`src/rtl/arb_req_queue.sv`:
```
// Requester-side front end for the priority arbiter: per-port request FIFOs drive
// request_vector, the returned one-hot grant pops one FIFO into a registered output.
module arb_req_queue #(
  parameter  int VECTOR_IN = 8,
  parameter  int DATA_W    = 64,
  parameter  int DEPTH     = 4,
  localparam int PW        = $clog2(VECTOR_IN)
) (
  input  logic                        clk,
  input  logic                        rst_n,
  input  logic [VECTOR_IN-1:0]        in_valid,
  input  logic [VECTOR_IN*DATA_W-1:0] in_data,
  output logic [VECTOR_IN-1:0]        in_ready,
  output logic [VECTOR_IN-1:0]        request_vector,
  input  logic [VECTOR_IN-1:0]        grant,
  output logic                        out_valid,
  output logic [DATA_W-1:0]           out_data,
  output logic [PW-1:0]               out_port,
  input  logic                        out_ready,
  output logic                        grant_err
);
  localparam int AW = $clog2(DEPTH);
  localparam int CW = AW + 1;

  typedef struct packed {
    logic [DATA_W-1:0] data;
    logic [PW-1:0]     port;
  } out_t;

  logic [VECTOR_IN-1:0][DATA_W-1:0] w_in_data;
  logic [VECTOR_IN-1:0][DATA_W-1:0] w_head;
  logic [VECTOR_IN-1:0]             w_full;
  logic [VECTOR_IN-1:0]             w_empty;
  logic [VECTOR_IN-1:0]             w_push;
  logic [VECTOR_IN-1:0]             w_pop;
  logic                             w_out_free;
  logic                             w_onehot;
  logic                             w_legal;
  logic                             w_illegal;
  out_t                             w_next;

  out_t r_out;
  logic r_out_valid;
  logic r_grant_err;

  assign w_in_data = in_data;

  // Per-port circular FIFO; pointers wrap naturally since DEPTH is a power of two.
  for (genvar g = 0; g < VECTOR_IN; g++) begin : g_port
    logic [DATA_W-1:0] r_mem [DEPTH];
    logic [AW-1:0]     r_wr_ptr;
    logic [AW-1:0]     r_rd_ptr;
    logic [CW-1:0]     r_count;

    always_ff @(posedge clk) begin
      if (!rst_n) begin
        r_wr_ptr <= '0;
        r_rd_ptr <= '0;
        r_count  <= '0;
      end else begin
        if (w_push[g]) r_wr_ptr <= r_wr_ptr + 1'b1;
        if (w_pop[g])  r_rd_ptr <= r_rd_ptr + 1'b1;
        case ({w_push[g], w_pop[g]})
          2'b10:   r_count <= r_count + 1'b1;
          2'b01:   r_count <= r_count - 1'b1;
          default: ;
        endcase
      end
    end

    always_ff @(posedge clk) begin
      if (w_push[g]) r_mem[r_wr_ptr] <= w_in_data[g];
    end

    assign w_full[g]  = (r_count == CW'(DEPTH));
    assign w_empty[g] = (r_count == '0);
    assign w_head[g]  = r_mem[r_rd_ptr];
  end

  // Full refuses a push even when popped the same cycle, keeping in_ready free of grant.
  assign in_ready       = ~w_full & {VECTOR_IN{rst_n}};
  assign w_push         = in_valid & in_ready;
  assign w_out_free     = !r_out_valid || out_ready;
  assign request_vector = ~w_empty & {VECTOR_IN{w_out_free && rst_n}};

  always_comb begin
    w_onehot  = (grant != '0) && ((grant & (grant - 1'b1)) == '0);
    w_legal   = w_onehot && ((grant & ~request_vector) == '0);
    w_illegal = (grant != '0) && !w_legal;
  end

  assign w_pop = grant & {VECTOR_IN{w_legal}};

  always_comb begin
    w_next = '0;
    for (int i = 0; i < VECTOR_IN; i++) begin
      if (grant[i]) begin
        w_next.data = w_head[i];
        w_next.port = PW'(i);
      end
    end
  end

  // A legal grant only exists when the stage is free, so load covers handoff+reload.
  always_ff @(posedge clk) begin
    if (!rst_n) begin
      r_out_valid <= 1'b0;
      r_out       <= '0;
      r_grant_err <= 1'b0;
    end else begin
      r_grant_err <= w_illegal;
      if (w_legal) begin
        r_out_valid <= 1'b1;
        r_out       <= w_next;
      end else if (out_ready) begin
        r_out_valid <= 1'b0;
      end
    end
  end

  assign out_valid = r_out_valid;
  assign out_data  = r_out.data;
  assign out_port  = r_out.port;
  assign grant_err = r_grant_err;

endmodule

```
`config.mk`:
```
export PLATFORM = ihp-sg13g2
export DESIGN_NAME = arb_req_queue
export DESIGN_NICKNAME = d
export VERILOG_FILES = /design/src/rtl/arb_req_queue.sv
export SDC_FILE = /design/constraint.sdc
export NUM_CORES = 2
export LEC_CHECK = 0
export BUFFER_PORTS_ARGS = -buffer_cell sg13g2_buf_2
export CORE_UTILIZATION = 45
export DETAILED_ROUTE_END_ITERATION = 10
export PLACE_DENSITY_LB_ADDON = 0.2
export SYNTH_ARGS = -nofsm -noshare
export SYNTH_HDL_FRONTEND = slang
export SYNTH_SLANG_ARGS = --single-unit
```
`constraint.sdc`:
```
create_clock -name clk -period 2.05 [get_ports clk]
set_input_delay 0.1025 -clock clk [delete_from_list [all_inputs] [get_ports clk]]
set_output_delay 0.1025 -clock clk [all_outputs]
set_load 0.1 [all_outputs]
```
==> results.py <==
metrics = {
    "die": {
        "tapCellCount": 0,
        "dieWidth_um": 676,
        "die_y_um": 676,
        "initial_core_util": 0.452,
        "ios": 616,
        "core_area_sq_um": 409000,
        "die-area_sq_um": 458000,
        "row_count": 169,
    },
    "final_layout": {
        "drive_gt1_frac": 0.138,
        "final_cell_mix": "tiehi (2189), dfrbpq_1 (2182), mux2_1 (2080)",
        "area_growth_pct": 26.1,
        "layout_commonest_cell": "tiehi",
        "fillers": 20000,
        "num-nets-final": 11000,
        "final_util": 0.570,
    },
    "clock_network": {
        "root_buffer": "buf_16",
        "cts.clk_slew.worst_paths_ns": 0.03,
        "cts_buffer_depth": 4,
        "cts_tree": "built",
        "cts_buffers": 355,
        "clock_sinks": 2189,
        "worstSkewPairLatency_ns": 0.47,
        "htree_levels": 6,
    },
    "grt": {
        "grt-ovfl-total": 0,
        "grt_max_degree": 17,
        "grt_pass1_vias": 69600,
        "antenna_found_initial": 62,
        "grt_pass1_wl_um": 623000,
        "track_usage": 0.122,
    },
    "setup_path": {
        "slowest_delay_ns": 0.36,
        "crit_family": "buffers and inverters",
        "critPathLaunchType": "primary input",
        "critPathRequiredTime_ns": 2.39,
        "cp_slowest_cell": "dlygate4sd3_1",
        "worstSetupPathType": "in -> reg",
        "path_buf_inv": 6,
        "cp_cell_sequence": "dlygate4sd3_1, buf_2, nor3_1, buf_1, and2_1, buf_8, buf_2, buf_1, a22oi_1, a21o_1, a221oi_1, nor3_1, nor2_1",
        "cp_max_fo": 8,
        "end_kind": "register",
        "worstPathArrival_ns": 2.47,
    },
    "yosys": {
        "ys_seq_elements": 2189,
        "ys_seq_area_frac": 0.579,
        "syn_area_sq_um": 185000,
        "synthTopCellsByArea": "dfrbpq_1 (58%), mux2_1 (20%), mux4_1 (10%)",
        "yosys.area.top_type_share": 0.579,
        "yosys.area.top_type": "dfrbpq_1",
        "syn_inst": 6901,
        "synthDistinctLibCells": 38,
        "avgSynthCellArea_sq_um": 26.8,
        "yosys_warnings": 1,
    },
    "detailed_routing": {
        "drt-pass1-iter-count": 5,
        "post_drt_via_cell_ratio": 6.05,
        "avgRoutedWirePerCell_um": 42.5,
        "ant_nets": 0,
        "vias": 63900,
        "dr.first_iter.drc_count": 3307,
        "drc": 0,
        "totalWireLength_um": 449000,
    },
    "power": {
        "ir_drop_v": 0.0133,
        "p_per_area_nw_per_um2": 542,
        "leakage_nw": 12900,
    },
    "timing": {
        "drv_fanout": 2,
        "fin_setup_tns_ns": -0.297,
        "worstMarginPinSlew_ns": 0.676,
        "fmax_mhz": 470,
        "setup_slack_ns": -0.0798,
        "finalHoldViolCount": 0,
        "fin_crit_ns": 2.13,
        "final_max_slew_viol_count": 0,
        "period_share": 1.04,
        "setup_viol": 8,
        "rsz0062_at_grt": "true",
        "skew_ns": 0.0135,
        "slew-limit-headroom": 0.730,
    },
    "outcome": {
        "violations": "fanout limit, setup timing",
        "status": "finished, violations left",
    },
    "place": {
        "gp_congestion": 0.525,
        "io_buffer_count": 615,
        "dpl.hpwl_um": 362000,
    },
    "flow_run": {
        "maxCapViolCount": 0,
    },
    "min_path": {
        "hp-class": "in -> reg",
    },
}
final timing paths:
kind                                  from                        end  cells after the start  slack [ns]
setup reg to reg                  register   out_data[9]$_SDFFE_PN0P_                     11       -0.01
setup / recovery                  grant[2]  out_data[46]$_SDFFE_PN0P_                     13       -0.08
hold reg to reg   out_port[2]$_SDFFE_PN0P_   out_port[2]$_SDFFE_PN0P_                      2        0.29
hold / removal                    grant[7]   out_port[1]$_SDFFE_PN0P_                      4        0.18
flip-flops by register name (all words and copies together) (netlist names), named ones only:
signal           count
g_port.r_rd_ptr     16
out_data            64
g_port.r_mem      2048
g_port.r_wr_ptr     16
out_valid            1
g_port.r_count      24
grant_err            1
out_port             3
metal layers:
layer / routed length, um / vias up / track usage / share of wire
Metal4: 10400 / 116 / 0.00374 / 0.023
Metal5: 1180 / - / 0.000325 / 0.0026
Metal2: 240000 / 30500 / 0.298 / 0.54
Metal3: 196000 / 1036 / 0.196 / 0.44
Metal1: - / 32300 / - / -
cells in the mapped netlist:
master and number:
buf_1 680, inv_2 1, nand2b_1 64, tiehi 1, buf_16 5, buf_4 196
and3_2 3, inv_1 79, mux2_1 2080, nor2_1 98, a21oi_2 5, or4_1 12
o21ai_1 185, or2_1 5, a221oi_1 123, a21o_1 11, nor4_2 2, nor2b_1 10
nand3b_1 8, xnor2_1 27, nor3_2 2, nand2_1 68, dfrbpq_1 2189, inv_4 2
mux4_1 506, a22oi_1 69, and3_1 2, nand2_2 2, nor3_1 22, nand3_1 71
nand4_1 18, a21oi_1 129, and2_1 11, xor2_1 14, or3_1 2, buf_2 133
nor4_1 5, buf_8 61
where the power goes:
part / internal, mW / total [mW] / switching, mW
logic: 7.15 / 12.3 / 5.18
clock network: 28.5 / 42.5 / 14.0
registers: 68.8 / 71.8 / 2.91
repair_timing:
| item | CTS | global route |
|---|---|---|
| endpoints found under the setup margin | 22 | 35 |
| pin swaps | 15 | 40 |
| endpoints found under the hold margin | 2089 | 0 |
| gates resized for setup | 23 | 40 |
| setup buffers | 5 | 17 |
| hold buffers | 524 | 0 |
worst register-to-register path, delay by kind of cell, from the launching register on:
kind	cells	stage delay, ns
buf+inv	5	0.61
simple gates	2	0.29
flops	1	0.23
mux	1	0.27
compound gates	3	0.56
area by class of cell:
cell class / instances / area (sq um) / share of cell area
multi-input cells: 3554 / 66900 / 0.287
tie cells: 2189 / 15900 / 0.0681
clock buffers: 402 / 18200 / 0.0780
flip-flops and latches: 2189 / 107000 / 0.460
repair buffers: 2136 / 24700 / 0.106
inverters: 82 / 459 / 0.00197
diodes: 2 / 10.9 / 0.0000466
cells by family after synthesis:
group | synth area share
AOI/OAI and AO/OA | 0.0302
xor gates and xnor gates | 0.00321
buffers and inverters | 0.0600
DFF | 0.579
muxes | 0.308
other | 0.0000392
and+or+nand+nor | 0.0193
metrics by stage:
stage	hold slack, ns	setup WS, ns	instance area, sq um	power (mW)	cells
2_1_floorplan	0.250	-0.0294	201000	79.3	9089
3_3_place_gp	0.277	-0.434	206000	83.3	9606
3_5_place_dp	0.282	-0.422	206000	83.6	9607
4_1_cts	0.0180	-0.0124	233000	127	10500
5_1_grt	0.0149	-0.0966	233000	130	10600
6_report	0.175	-0.0798	233000	127	10600
Note: power is estimated with default switching activity, not from simulation.
